$ cat src/rtl/gray_conv_scheduler.sv
// gray_conv_scheduler: one binary/Gray conversion engine shared by two
// requesters through a round-robin arbiter.
//   binary->Gray : single datapath cycle (state B2G)
//   Gray->binary : bit-serial, MSB first, WIDTH cycles (state G2B)
// Optional feature macro: GRAY_CONV_PARITY_EN adds res_parity, the
// XOR-reduction of res_data, registered alongside it.
//
// Handshake rule (all ports): a transfer happens on a rising edge where
// valid and ready are both high. Requesters hold valid/mode/data stable
// until ready; dropping valid before that withdraws the request. The
// consumer sees res_data/res_id stable while res_valid is high, until it
// raises res_ready.
module gray_conv_scheduler #(
  parameter int WIDTH = 4
) (
  input  logic             clk,
  input  logic             rst,
  input  logic             req0_valid,
  input  logic             req0_mode,
  input  logic [WIDTH-1:0] req0_data,
  output logic             req0_ready,
  input  logic             req1_valid,
  input  logic             req1_mode,
  input  logic [WIDTH-1:0] req1_data,
  output logic             req1_ready,
  output logic             res_valid,
  input  logic             res_ready,
  output logic [WIDTH-1:0] res_data,
  output logic             res_id,
`ifdef GRAY_CONV_PARITY_EN
  output logic             res_parity,
`endif
  output logic             busy
);

  localparam int CW = (WIDTH > 1) ? $clog2(WIDTH) : 1;

  typedef enum logic [1:0] {
    IDLE = 2'd0,
    B2G  = 2'd1,
    G2B  = 2'd2,
    DONE = 2'd3
  } state_t;

  state_t           state;
  state_t           next_state;
  logic             last_gnt;
  logic             grant;
  logic             accept;
  logic             acc_mode;
  logic [WIDTH-1:0] acc_data;
  logic [WIDTH-1:0] op;
  logic [CW-1:0]    bit_cnt;
  logic             g2b_prev;
  logic             g2b_bit;

  // Round-robin choice: a lone requester wins; on a tie the one not served last wins.
  assign grant    = (req0_valid && req1_valid) ? ~last_gnt : req1_valid;
  assign acc_mode = grant ? req1_mode : req0_mode;
  assign acc_data = grant ? req1_data : req0_data;
  assign accept   = (state == IDLE) && (grant ? req1_valid : req0_valid);
  assign busy     = (state != IDLE);

  // Current Gray->binary output bit: running XOR of the Gray bits seen so far.
  assign g2b_bit  = g2b_prev ^ op[bit_cnt];

  // State register.
  always_ff @(posedge clk) begin
    if (rst) state <= IDLE;
    else     state <= next_state;
  end

  // Next-state and ready decode; ready is offered only in IDLE.
  always_comb begin
    next_state = state;
    req0_ready = 1'b0;
    req1_ready = 1'b0;
    case (state)
      IDLE: begin
        req0_ready = ~grant;
        req1_ready = grant;
        if (accept) next_state = acc_mode ? G2B : B2G;
      end
      B2G:  next_state = DONE;
      G2B:  if (bit_cnt == '0) next_state = DONE;
      DONE: if (res_valid && res_ready) next_state = IDLE;
      default: next_state = IDLE;
    endcase
  end

  // Datapath: operand capture, the two conversion engines and result hold.
  always_ff @(posedge clk) begin
    if (rst) begin
      res_valid <= 1'b0;
      res_data  <= '0;
      res_id    <= 1'b0;
      last_gnt  <= 1'b1;
      op        <= '0;
      bit_cnt   <= '0;
      g2b_prev  <= 1'b0;
    end else begin
      case (state)
        IDLE: begin
          if (accept) begin
            op       <= acc_data;
            res_id   <= grant;
            last_gnt <= grant;
            bit_cnt  <= CW'(WIDTH - 1);
            g2b_prev <= 1'b0;
          end
        end
        B2G: res_data <= op ^ (op >> 1);
        G2B: begin
          res_data[bit_cnt] <= g2b_bit;
          g2b_prev          <= g2b_bit;
          if (bit_cnt != '0) bit_cnt <= bit_cnt - CW'(1);
        end
        DONE: begin
          // First DONE cycle publishes the result; it then holds until taken.
          if (!res_valid)     res_valid <= 1'b1;
          else if (res_ready) res_valid <= 1'b0;
        end
        default: ;
      endcase
    end
  end

`ifdef GRAY_CONV_PARITY_EN
  // Parity is registered on the same edge that raises res_valid.
  always_ff @(posedge clk) begin
    if (rst)                          res_parity <= 1'b0;
    else if (state == DONE && !res_valid) res_parity <= ^res_data;
  end
`endif

endmodule

$ cat config.mk
export PLATFORM = ihp-sg13g2
export DESIGN_NAME = gray_conv_scheduler
export DESIGN_NICKNAME = d
export VERILOG_FILES = /design/src/rtl/gray_conv_scheduler.sv
export SDC_FILE = /design/constraint.sdc
export NUM_CORES = 1
export LEC_CHECK = 0
export CAP_MARGIN = 20
export CORE_AREA = 20 20 83 86
export DETAILED_ROUTE_END_ITERATION = 8
export DIE_AREA = 0 0 103 106
export DONT_BUFFER_PORTS = 1
export PLACE_DENSITY = 0.67
export SKIP_CTS_REPAIR_TIMING = 1
export SYNTH_ARGS = -nofsm -noshare
export SYNTH_HDL_FRONTEND = slang
export SYNTH_SLANG_ARGS = --single-unit
$ cat constraint.sdc
create_clock -name clk -period 0.9 [get_ports clk]
set_clock_uncertainty 0.1 [all_clocks]
set_input_delay 0.09 -clock clk [delete_from_list [all_inputs] [get_ports clk]]
set_output_delay 0.09 -clock clk [all_outputs]
set_load 0.005 [all_outputs]
# Word-level counts from Yosys, hierarchy flattened
# Cells that the tools add are included.
# totals
input_bits	15
ff_bits	16
latchBits	0
mem_bits_rw	0
word_cells	60
mem_count	0
mem_bits_ro	0
# classes
bitwise	4
n_mux	24
multipliers	0
n_lt_le_gt_ge	2
shift	0
n_addsub	1
n_eq_ne	7
reduce_logical	14
div_mod_pow	0
# ops
operator	n
$mux W2	6
$mux W1	10
$ne A2 B2 Y1 const B	4
$pmux W2 S4	1
$pmux W4 S2	1
$reduce_bool A2 Y1	4
$reduce_and A3 Y1	2
$bwmux W4	1
$eq A2 B2 Y1 const B	2
$logic_and A1 B1 Y1	4
$logic_not A2 Y1	2
$mux W4	1
$pmux W2 S2	1
$reduce_and A2 Y1	2
$xor A4 B3 Y4	1
$lt A2 B3 Y1 const B	1
$bmux W1 S2	1
$demux W1 S2	1
$eq A2 B1 Y1 const B	1
$ge A2 B1 Y1 const B	1
$not A1 Y1	2
$pmux W1 S2	1
$sub A2 B1 Y2 const B	1
$xor A1 B1 Y1	1

# Logic depth before layout (Yosys ltp)
# Gate-level depths: netlist (run 1).
# logic_depth
ltp_word	6
mapped_depth	6

# Worst setup path before layout (run 1)
# Ideal clock, no wire load.
# synth_timing
path_kind	reg-to-reg
start	register state[0]
end	register res_data[1]
period_less_slack_ns	0.988
required_ns	0.678
path_slack_ns	-0.088
path_buffers	1
path_stages_with_launch	6
t_arrival_ns	0.766
cell_sequence	dfrbpq_1 > buf_8 > nor2b_2 > mux2_2 > mux2_1 > nor2b_1
# synth_between
elab_chain_len	2
elab_cells_between_ends	4
cone_classes	eq/ne: 2; mux: 1; reduce/logical: 1
# synth_rtl
element	line_no	source
from (decl)	45	state_t state;
from (signal assigned)	70	else state <= next_state;
$eq A2 B2 Y1 / $eq A2 B1 Y1 (equally long branches)	102	case (state)
$pmux W4 S2 / $reduce_bool A2 Y1 (equally long branches)	-	
to (signal assigned)	112	B2G: res_data <= op ^ (op >> 1);
to (signal, indexed assignment)	114	res_data[bit_cnt] <= g2b_bit;
to (decl)	28	output logic [WIDTH-1:0] res_data,
# Parallel ways exist; a longest one is shown, timed or not.
# A chain may end at the register's enable or synchronous reset.

# Worst setup path after layout (run 1)
# layout_timing
start	register state[1]
end	register res_data[3]
# The elaborated chain is that of the path after synthesis.

==> qor.log, run 1 <==
qor: run_status.run_status complete, but fails checks
qor: run_status.violations hold timing, setup timing
qor: sta.fin_crit_sh 109.9%
qor: finish.nets 178
qor: power_and_ir_drop.ir_worst_vdd 9.416 mV
qor: die.nWellTaps 0
qor: synth.post_synth_and_or_nand_nor_area_fraction 27.11%
qor: setup_path.crit_arrival 970 ps
qor: worst_hold_path.timing.hold.worst_path_depth 1
qor: synth.synth-seq-cells 16
qor: placement.globalplace.congestion 0.5798
qor: worst_hold_path.worst_hold_path.endpoint res_data[3]$_SDFFE_PP0P_
qor: cts.clock_tree.root_cell sg13g2_buf_2
qor: synth.main_combinational_cell_family_by_area_after_synthesis simple AND/OR/NAND/NOR gates
qor: worst_hold_path.min_path_type input port to register
qor: setup_path.cp_data_required_time 880 ps
qor: cts.insertion_delay 190 ps
qor: placement.post_dp_cell_area 0.002070 sq mm
qor: finish.final_cell_mix sg13g2_buf_1, sg13g2_tiehi, sg13g2_buf_2, sg13g2_dfrbpq_1, sg13g2_nor2_2
qor: route.detail_route.wl_per_cell 22.91 microns
qor: setup_path.worst_setup_path_class register to register
qor: sta.timing_worst_slew_pin_value 193.1 ps
qor: route.detailedRoute.firstIterationViolations 46
qor: finish.fillCellCount 221
qor: sta.timing.final.setup_violations 15
qor: sta.grt_setup_unrepaired yes
qor: die.ios 24
qor: synth.synth_xor_area_share 4.665%
qor: sta.fin_ws -88.65 ps
qor: global_route.grt-ovfl-total 0
qor: die.floorplan.initialDensity 49.47%
qor: die.die_width 103 microns
qor: setup_path.worst_setup_path_start_kind register
qor: synth.compound_cell_area_share_of_the_yosys_netlist 10.30%
qor: global_route.global_route_wire_length_before_repair 5.673 mm
qor: synth.post_synth_inst_count 117
qor: cts.tritoncts.num_buffers 5
qor: global_route.globalRouteTotalUtil 4.922%
qor: finish.ratio_of_cells_with_drive_above_1_in_the_final_layout 31.10%
qor: route.finalWirelength 3.757 mm
qor: setup_path.crit_path_max_fanout 7
qor: synth.ys_warn_count 1
qor: route.detail_route.vias_per_cell 5.652
qor: worst_hold_path.hold_path_origin rst
qor: die.placementRows 16
qor: cts.clock-sinks 16
qor: setup_path.timing.rr.start state[1]$_SDFFE_PP0P_
qor: power_and_ir_drop.power_density_relative_to_cell_area 837.9 mW/mm^2
qor: setup_path.timing.critical_path.to_type register
qor: sta.setup_tns -677.6 ps
qor: finish.layout-area-overhead-vs-synth 25.17%
qor: route.drc 0
qor: synth.synth.area.mux_share 8.163%
qor: sta.final_period_minus_worst_setup_slack 988.7 ps
qor: route.detailedRoute.firstPassIterationCount 4
qor: finish.layout.cells.most_common sg13g2_buf_1
qor: die.die_span_in_y 106 microns
qor: route.remaining_antenna_violation_count 0
qor: setup_path.reg_to_reg_slack_setup -90 ps
qor: synth.synth_cell_types 32
qor: cts.cts_tree built
qor: finish.insertedDiodeCount 0
qor: cts.clockBufferDepth 2
qor: global_route.grt_antenna_before_repair 0
qor: placement.detailedPlacementHpwl 2.793 mm
qor: power_and_ir_drop.cellLeakagePower 97.01 nW
qor: global_route.first_global_vias 895
qor: synth.synth_area 0.001867 sq mm
qor: global_route.grt_start_max_net_pins 16
qor: sta.slew-limit-headroom 92.30%
qor: placement.number_of_buffers_added_on_ports 0
qor: sta.finalHoldViolCount 14
qor: synth.yosysSeqAreaShare 41.98%
qor: cts.cts_max_level 2
qor: finish.post-route-cell-area 0.002337 sq mm
qor: die.dieArea 0.01092 sq mm
qor: sta.number_of_max_fanout_violations_in_the_final_report 0
qor: job.drv.max_cap_violation_count 0
qor: route.vias 927
qor: die.core_area 0.003774 sq mm
qor: sta.fmax 1.011 GHz
qor: power_and_ir_drop.power 1.958 mW
qor: cts.clkTransAtPathRegs 50 ps
qor: sta.finalMaxSlewViolations 0
qor: setup_path.r2r_cells 6
qor: setup_path.reg2reg_to res_data[3]$_SDFFE_PP0P_
qor: sta.hold_slack -158.7 ps
qor: synth.syn-mean-instance-area 15.96 sq um
==> final cells by class <==
class	instances	area, sq um	share of cell area, %
clock buffers	8	67.13	2.873
flip-flops and latches	16	791.1	33.85
multi-input cells	86	1049	44.88
repair buffers	30	263.1	11.26
inverters	8	50.80	2.174
tie cells	16	116.1	4.969
==> how the worst max path moves through the flow <==
stage                                          end  cells after the start                  start
after global routing                    req1_ready                      4  state[1]$_SDFFE_PP0P_
after CTS                               req1_ready                      4  state[1]$_SDFFE_PP0P_
after global placement    res_data[1]$_SDFFE_PP0P_                      4  state[1]$_SDFFE_PP0P_
after detailed placement  res_data[1]$_SDFFE_PP0P_                      4  state[1]$_SDFFE_PP0P_
after floorplan           res_data[1]$_SDFFE_PP0P_                      5  state[0]$_SDFFE_PP0P_
final                     res_data[3]$_SDFFE_PP0P_                      6  state[1]$_SDFFE_PP0P_
==> sequential cells by signal (all words and copies together), names as in the netlist <==
signal and cells:
g2b_prev 1, res_valid 1, res_data 4, state 2, last_gnt 1, bit_cnt 2
res_id 1, op 4
==> through the flow <==
step | cells | worst slack [ps] | util (%)
after floorplan | 132 | -88.40 | -
after global placement | 148 | -77.27 | 54.86
after detailed placement | 148 | -114.7 | 54.86
after CTS | 156 | -203.6 | 56.63
after global routing | 164 | -142.5 | 61.92
final | 164 | -88.65 | 61.92
==> logic make-up (layout without fill, tap and decap cells) <==
kind of cell | Yosys count | after routing
DFF | 16 | 16
buffers and inverters | 14 | 46
muxes | 7 | 7
and+or+nand+nor | 54 | 54
AOI/OAI and AO/OA | 19 | 19
other | 1 | 16
xor gates and xnor gates | 6 | 6
==> cells in the mapped netlist <==
cell type / instances / share of area [%]
sg13g2_dfrbpq_1: 16 / 42
sg13g2_nor2_1: 13 / 5.1
sg13g2_nor3_1: 12 / 5.8
sg13g2_a21oi_1: 11 / 5.3
sg13g2_inv_1: 7 / 2.0
sg13g2_and3_1: 6 / 4.1
sg13g2_xor2_1: 6 / 4.7
sg13g2_nand2b_1: 5 / 2.4
sg13g2_mux2_1: 3 / 2.9
sg13g2_mux2_2: 3 / 3.2
sg13g2_nand2_1: 3 / 1.2
sg13g2_nand3_1: 3 / 1.5
sg13g2_nor2_2: 3 / 1.7
sg13g2_o21ai_1: 3 / 1.5
sg13g2_a21o_1: 2 / 1.4
sg13g2_a221oi_1: 2 / 1.6
sg13g2_and2_1: 2 / 0.97
sg13g2_buf_8: 2 / 2.5
sg13g2_nor2b_1: 2 / 0.97
sg13g2_a22oi_1: 1 / 0.58
sg13g2_buf_1: 1 / 0.39
sg13g2_buf_2: 1 / 0.49
sg13g2_buf_4: 1 / 0.78
sg13g2_dlygate4sd2_1: 1 / 0.78
sg13g2_inv_2: 1 / 0.39
sg13g2_mux4_1: 1 / 2.0
sg13g2_nand2b_2: 1 / 0.78
sg13g2_nand3b_1: 1 / 0.68
sg13g2_nand4_1: 1 / 0.58
sg13g2_nor2b_2: 1 / 0.68
sg13g2_or3_1: 1 / 0.68
sg13g2_tiehi: 1 / 0.39
==> report_power, final <==
part           internal, mW  switching, mW  total, mW
Combinational         0.272          0.236      0.509
Sequential             1.07         0.0536       1.13
Clock                 0.147          0.175      0.322
==> worst max-delay path, cell delays in order, from the launching register on <==
cell and delay, ps:
sg13g2_dfrbpq_2 240, sg13g2_buf_1 90, sg13g2_nand3b_1 80, sg13g2_buf_4 100
sg13g2_nor2_2 50, sg13g2_mux2_1 170, sg13g2_a21oi_2 50
==> layer usage <==
layer | part of all wire [%] | wire (microns) | track usage, %
Metal5 | 0 | 0 | 0
Metal3 | 42 | 1581 | 7.505
Metal4 | 2.6 | 98 | 0
Metal2 | 55 | 2078 | 13.01
Note: power is estimated with default switching activity, not from simulation.
==> inputs of run 2 (changes only) <==
--- a/config.mk
+++ b/config.mk
@@ -6,10 +6,11 @@
 export NUM_CORES = 1
 export LEC_CHECK = 0
 export CAP_MARGIN = 20
-export CORE_AREA = 20 20 83 86
+export CORE_AREA = 17 17 80 83
 export DETAILED_ROUTE_END_ITERATION = 8
-export DIE_AREA = 0 0 103 106
+export DIE_AREA = 0 0 97 100
 export DONT_BUFFER_PORTS = 1
+export GPL_ROUTABILITY_DRIVEN = 0
 export PLACE_DENSITY = 0.67
 export SKIP_CTS_REPAIR_TIMING = 1
 export SYNTH_ARGS = -nofsm -noshare
==> qor.log, run 2 (synthesis results as in run 1) <==
qor: route.drc 0
qor: die.placementRows 16
qor: placement.post-place-ws -93.48 ps
qor: setup_path.timing.critical_path.to_type register
qor: route.detail_route.vias_per_cell 5.381
qor: finish.layout-area-overhead-vs-synth 31.78%
qor: sta.fmax 0.9199 GHz
qor: setup_path.cp_data_required_time 860 ps
qor: placement.detailedPlacementHpwl 2.540 mm
qor: finish.insertedDiodeCount 0
qor: route.wl_metal2 2.019 mm
qor: cts.clock-sinks 16
qor: global_route.grt-ovfl-total 0
qor: setup_path.reg_to_reg_slack_setup -190 ps
qor: route.routed-wl-metal3 1.606 mm
qor: setup_path.reg2reg_to res_data[2]$_SDFFE_PP0P_
qor: sta.setup_tns -1886 ps
qor: cts.clkTransAtPathRegs 60 ps
qor: run_status.violations hold timing, fanout limit, setup timing
qor: sta.final_period_minus_worst_setup_slack 1087 ps
qor: die.core_area 0.003774 sq mm
qor: setup_path.r2r_cells 7
qor: finish.final_cell_mix sg13g2_buf_1, sg13g2_tiehi, sg13g2_buf_2, sg13g2_dfrbpq_1, sg13g2_nor2_1
qor: sta.fin_ws -187.1 ps
qor: power_and_ir_drop.ir_worst_vdd 6.755 mV
qor: power_and_ir_drop.power_density_relative_to_cell_area 807.0 mW/mm^2
qor: setup_path.worst_setup_path_start_kind register
qor: cts.tritoncts.num_buffers 5
qor: finish.layout.cells.most_common sg13g2_buf_1
qor: route.detailedRoute.firstPassIterationCount 4
qor: route.detailedRoute.firstIterationViolations 56
qor: route.detail_route.wl_per_cell 21.17 microns
qor: die.die_width 97 microns
qor: route.remaining_antenna_violation_count 0
qor: cts.insertion_delay 200 ps
qor: die.floorplan.initialDensity 49.47%
qor: worst_hold_path.timing.hold.worst_path_depth 3
qor: global_route.grt_antenna_before_repair 0
qor: route.vias 947
qor: power_and_ir_drop.power 1.986 mW
qor: finish.fillCellCount 192
qor: cts.cts_tree built
qor: die.ios 24
qor: sta.hold_slack -4.668 ps
qor: cts.clockBufferDepth 2
qor: power_and_ir_drop.cellLeakagePower 96.62 nW
qor: setup_path.crit_path_max_fanout 5
qor: finish.nets 190
qor: sta.grt_setup_unrepaired yes
qor: finish.layout_top_registers op (4), res_data (4)
qor: worst_hold_path.hold_path_origin req1_valid
qor: finish.non_filler_cells_final 176
qor: die.nWellTaps 0
qor: global_route.first_global_vias 918
qor: die.dieArea 0.009700 sq mm
qor: run_status.run_status complete, but fails checks
qor: sta.finalMaxSlewViolations 0
qor: setup_path.crit_arrival 1050 ps
qor: sta.fin_crit_sh 120.8%
qor: global_route.global_route_wire_length_before_repair 5.601 mm
qor: die.die_span_in_y 100 microns
qor: job.drv.max_cap_violation_count 0
qor: sta.number_of_max_fanout_violations_in_the_final_report 1
qor: global_route.grt_start_max_net_pins 16
qor: finish.ratio_of_cells_with_drive_above_1_in_the_final_layout 25.57%
qor: sta.finalHoldViolCount 1
qor: sta.timing_worst_slew_pin_value 320.1 ps
qor: cts.cts_max_level 2
qor: worst_hold_path.min_path_type input port to register
qor: placement.placed_cells 148
qor: sta.timing.final.setup_violations 17
qor: finish.post_route_utilization 65.19%
qor: cts.clock_tree.root_cell sg13g2_buf_2
qor: setup_path.timing.rr.start state[0]$_SDFFE_PP0P_
qor: sta.slew-limit-headroom 87.23%
qor: global_route.globalRouteTotalUtil 5.527%
qor: worst_hold_path.worst_hold_path.endpoint op[1]$_SDFFE_PP0P_
qor: setup_path.worst_setup_path_class register to register
qor: route.finalWirelength 3.726 mm
qor: route.route.metal4.wl 100 microns
qor: placement.number_of_buffers_added_on_ports 0
-- run 2: cell count changes in the layout (fill, tap and decap cells not counted), sizes merged --
cell and delta:
dlygate4sd3 +6, buf +6
-- run 2: critical path, cell delays in order (launching register included) --
cell	delay (ps)
sg13g2_dfrbpq_2	210
sg13g2_buf_1	90
sg13g2_buf_1	70
sg13g2_nor2b_2	120
sg13g2_buf_2	100
sg13g2_mux2_2	180
sg13g2_nor2_2	50
sg13g2_nor3_1	40
-- run 2: cell type report --
cell class / count / area (sq um) / share of cell area, %
tie cells: 16 / 116.1 / 4.720
multi-input cells: 86 / 1012 / 41.15
clock buffers: 8 / 67.13 / 2.729
repair buffers: 42 / 426.4 / 17.33
inverters: 8 / 45.36 / 1.844
flip-flops and latches: 16 / 792.9 / 32.23
-- run 2: routing by layer --
| metal | vias up | part of all wire (%) | global-route usage [%] |
|---|---|---|---|
| Metal5 | - | 0 | 0 |
| Metal4 | 0 | 2.7 | 0 |
| Metal3 | 22 | 43 | 8.963 |
| Metal2 | 415 | 54 | 13.85 |
| Metal1 | 510 | - | - |
-- run 2: worst max-delay path by stage --
stage | from | end | slack [ps]
6_report | state[0]$_SDFFE_PP0P_ | res_data[2]$_SDFFE_PP0P_ | -190
5_1_grt | state[0]$_SDFFE_PP0P_ | res_data[2]$_SDFFE_PP0P_ | -220
4_1_cts | state[0]$_SDFFE_PP0P_ | req1_ready | -200
3_5_place_dp | state[1]$_SDFFE_PP0P_ | res_data[1]$_SDFFE_PP0P_ | -90
3_3_place_gp | state[1]$_SDFFE_PP0P_ | res_data[1]$_SDFFE_PP0P_ | -60
2_1_floorplan | state[0]$_SDFFE_PP0P_ | res_data[1]$_SDFFE_PP0P_ | -90
-- run 2: through the flow --
stage / instance area [sq um] / hold WS, ps
floorplan: 1985 / 48.72
global placement: 2068 / 52.96
detailed placement: 2068 / 54.98
CTS: 2136 / -164.2
global route: 2460 / 1.562
finish: 2460 / -4.668
-- run 2: where the power goes --
part / switching (mW) / internal (mW)
sequential: 0.0522 / 1.08
clock: 0.171 / 0.147
combinational: 0.240 / 0.300
==> inputs of run 3 (changes only) <==
--- a/config.mk
+++ b/config.mk
@@ -6,9 +6,9 @@
 export NUM_CORES = 1
 export LEC_CHECK = 0
 export CAP_MARGIN = 20
-export CORE_AREA = 17 17 80 83
+export CORE_AREA = 18 18 81 84
 export DETAILED_ROUTE_END_ITERATION = 8
-export DIE_AREA = 0 0 97 100
+export DIE_AREA = 0 0 99 102
 export DONT_BUFFER_PORTS = 1
 export GPL_ROUTABILITY_DRIVEN = 0
 export PLACE_DENSITY = 0.67
==> constraint.sdc (replaced) <==
create_clock -name clk -period 1 [get_ports clk]
set_clock_uncertainty 0.1 [all_clocks]
set_input_delay 0.1 -clock clk [delete_from_list [all_inputs] [get_ports clk]]
set_output_delay 0.1 -clock clk [all_outputs]
set_load 0.005 [all_outputs]
==> qor.log, run 3 (synthesis results as in run 1) <==
qor: global_route.grt_antenna_before_repair 0
qor: power_and_ir_drop.ir_worst_vdd 4.006 mV
qor: cts.insertion_delay 190 ps
qor: setup_path.worst_setup_path_class register to register
qor: sta.timing.final.setup_violations 4
qor: power_and_ir_drop.share_of_total_power_consumed_by_net_switching 22.61%
qor: finish.insertedDiodeCount 0
qor: global_route.grt_start_max_net_pins 16
qor: die.die_width 99 microns
qor: route.remaining_antenna_violation_count 0
qor: die.placementRows 17
qor: cts.cts_max_level 2
qor: finish.layout-area-overhead-vs-synth 17.78%
qor: die.core_area 0.004010 sq mm
qor: global_route.global_route_wire_length_before_repair 5.270 mm
qor: power_and_ir_drop.cellLeakagePower 119.4 nW
qor: setup_path.worst_setup_path_start_kind register
qor: sta.fin_ws -52.62 ps
qor: cts.clkTransAtPathRegs 50 ps
qor: worst_hold_path.hold_path_origin rst
qor: finish.fillCellCount 244
qor: sta.fmax 0.9500 GHz
qor: sta.hold_slack -141.9 ps
qor: sta.final_period_minus_worst_setup_slack 1053 ps
qor: sta.slew-limit-headroom 92.93%
qor: global_route.globalRouteTotalUtil 4.944%
qor: job.drv.max_cap_violation_count 0
qor: die.dieArea 0.01010 sq mm
qor: setup_path.cpMaxStageDelayCell sg13g2_dfrbpq_2
qor: power_and_ir_drop.power_density_relative_to_cell_area 760.0 mW/mm^2
qor: power_and_ir_drop.clock_power_share 14.4%
qor: cts.clock-sinks 16
qor: cts.clockBufferDepth 2
qor: route.drc 0
qor: setup_path.timing.critical_path.cells buf_1 -> nor2b_2 -> buf_2 -> mux2_2 -> nor2_1 -> nor3_1
qor: cts.tritoncts.num_buffers 5
qor: placement.detailedPlacementHpwl 2.509 mm
qor: cts.cts_tree built
qor: setup_path.crit_arrival 1020 ps
qor: route.vias 859
qor: sta.fin_crit_sh 105.3%
qor: global_route.first_global_vias 866
qor: worst_hold_path.min_path_type input port to register
qor: setup_path.timing.critical_path.to_type register
qor: global_route.grt-ovfl-total 0
qor: sta.timing_worst_slew_pin_value 177.2 ps
qor: power_and_ir_drop.power_report.internal_total 1.293 mW
qor: route.detail_route.vias_per_cell 5.689
qor: setup_path.cp_data_required_time 970 ps
qor: route.detail_route.wl_per_cell 22.12 microns
qor: finish.ratio_of_cells_with_drive_above_1_in_the_final_layout 22.52%
qor: power_and_ir_drop.net-switching-power 377.9 uW
qor: setup_path.timing.rr.start state[0]$_SDFFE_PP0P_
qor: run_status.run_status complete, but fails checks
qor: finish.layout_top_registers op (4), res_data (4)
qor: die.die_span_in_y 102 microns
qor: finish.layout.cells.most_common sg13g2_tiehi
qor: route.detailedRoute.firstIterationViolations 52
qor: die.ios 24
qor: power_and_ir_drop.power.combinational.fraction 24.6%
qor: sta.grt_setup_unrepaired yes
qor: sta.finalMaxSlewViolations 0
qor: sta.setup_tns -115.4 ps
qor: finish.multi_input_area 997.9 sq um
qor: die.floorplan.initialDensity 46.56%
qor: route.finalWirelength 3.340 mm
qor: setup_path.largest_stage_delay_worst_path 220 ps
qor: setup_path.crit_path_max_fanout 5
qor: die.nWellTaps 0
qor: placement.number_of_buffers_added_on_ports 0
qor: run_status.violations hold timing, setup timing
qor: power_and_ir_drop.seq_power_share 60.9%
qor: setup_path.critPathLaunch state[0]$_SDFFE_PP0P_
qor: cts.clock_tree.root_cell sg13g2_buf_2
qor: finish.final_cell_mix sg13g2_tiehi, sg13g2_dfrbpq_1, sg13g2_buf_1, sg13g2_a21oi_1, sg13g2_nor2_1
qor: route.detailedRoute.firstPassIterationCount 4
qor: finish.nets 168
qor: sta.finalHoldViolCount 15
qor: finish.sequential_area 787.5 sq um
qor: placement.post-place-ws -16.67 ps
qor: sta.number_of_max_fanout_violations_in_the_final_report 0
## run 3: cell count changes in the layout (fill, tap and decap cells not counted), sizes merged
cell	delta
buf	-19
dlygate4sd3	-6
## run 3: critical path, delay by kind of cell (launching register included)
family | cells | cell delay [ps]
simple gates | 3 | 260
buf+inv | 2 | 200
mux | 1 | 170
flops | 1 | 220
## run 3: worst paths after layout
kind                                    to  slack [ps]  cells past startpoint
hold reg to reg     res_valid$_SDFFE_PP0P_         220                      2
setup / recovery  res_data[2]$_SDFFE_PP0P_         -50                      6
setup reg to reg  res_data[2]$_SDFFE_PP0P_         -50                      6
hold / removal    res_data[1]$_SDFFE_PP0P_        -140                      1
## run 3: area by class of cell
| type | count | area share [%] |
|---|---|---|
| Multi-Input combinational cell | 86 | 45.38 |
| Sequential cell | 16 | 35.81 |
| Timing Repair Buffer | 20 | 9.406 |
| Tie cell | 16 | 5.281 |
| Clock buffer | 5 | 2.063 |
| Inverter | 8 | 2.063 |
## run 3: through the flow
step | total power, mW | cells | util, % | hold slack, ps | area [sq um]
floorplan | 1.300 | 132 | - | 58.72 | 1976
global placement | 1.346 | 140 | 49.50 | 61.42 | 1985
detailed placement | 1.356 | 140 | 49.50 | 61.23 | 1985
CTS | 1.600 | 145 | 50.63 | -145.5 | 2030
global route | 1.770 | 151 | 54.84 | -174.4 | 2199
finish | 1.671 | 151 | 54.84 | -141.9 | 2199
## run 3: power groups by stage
stage | clock network (mW) | registers [mW] | logic, mW
floorplan | 0 | 1.01 | 0.287
global placement | 0 | 1.02 | 0.322
detailed placement | 0 | 1.03 | 0.329
CTS | 0.255 | 1.01 | 0.331
global route | 0.296 | 1.02 | 0.452
finish | 0.241 | 1.02 | 0.412
## run 3: per-layer routing
layer	routed length, microns	global-route usage, %	vias up
Metal5	0	0	-
Metal4	110	0	0
Metal3	1512	7.952	17
Metal2	1717	12.22	376
Metal1	-	-	466
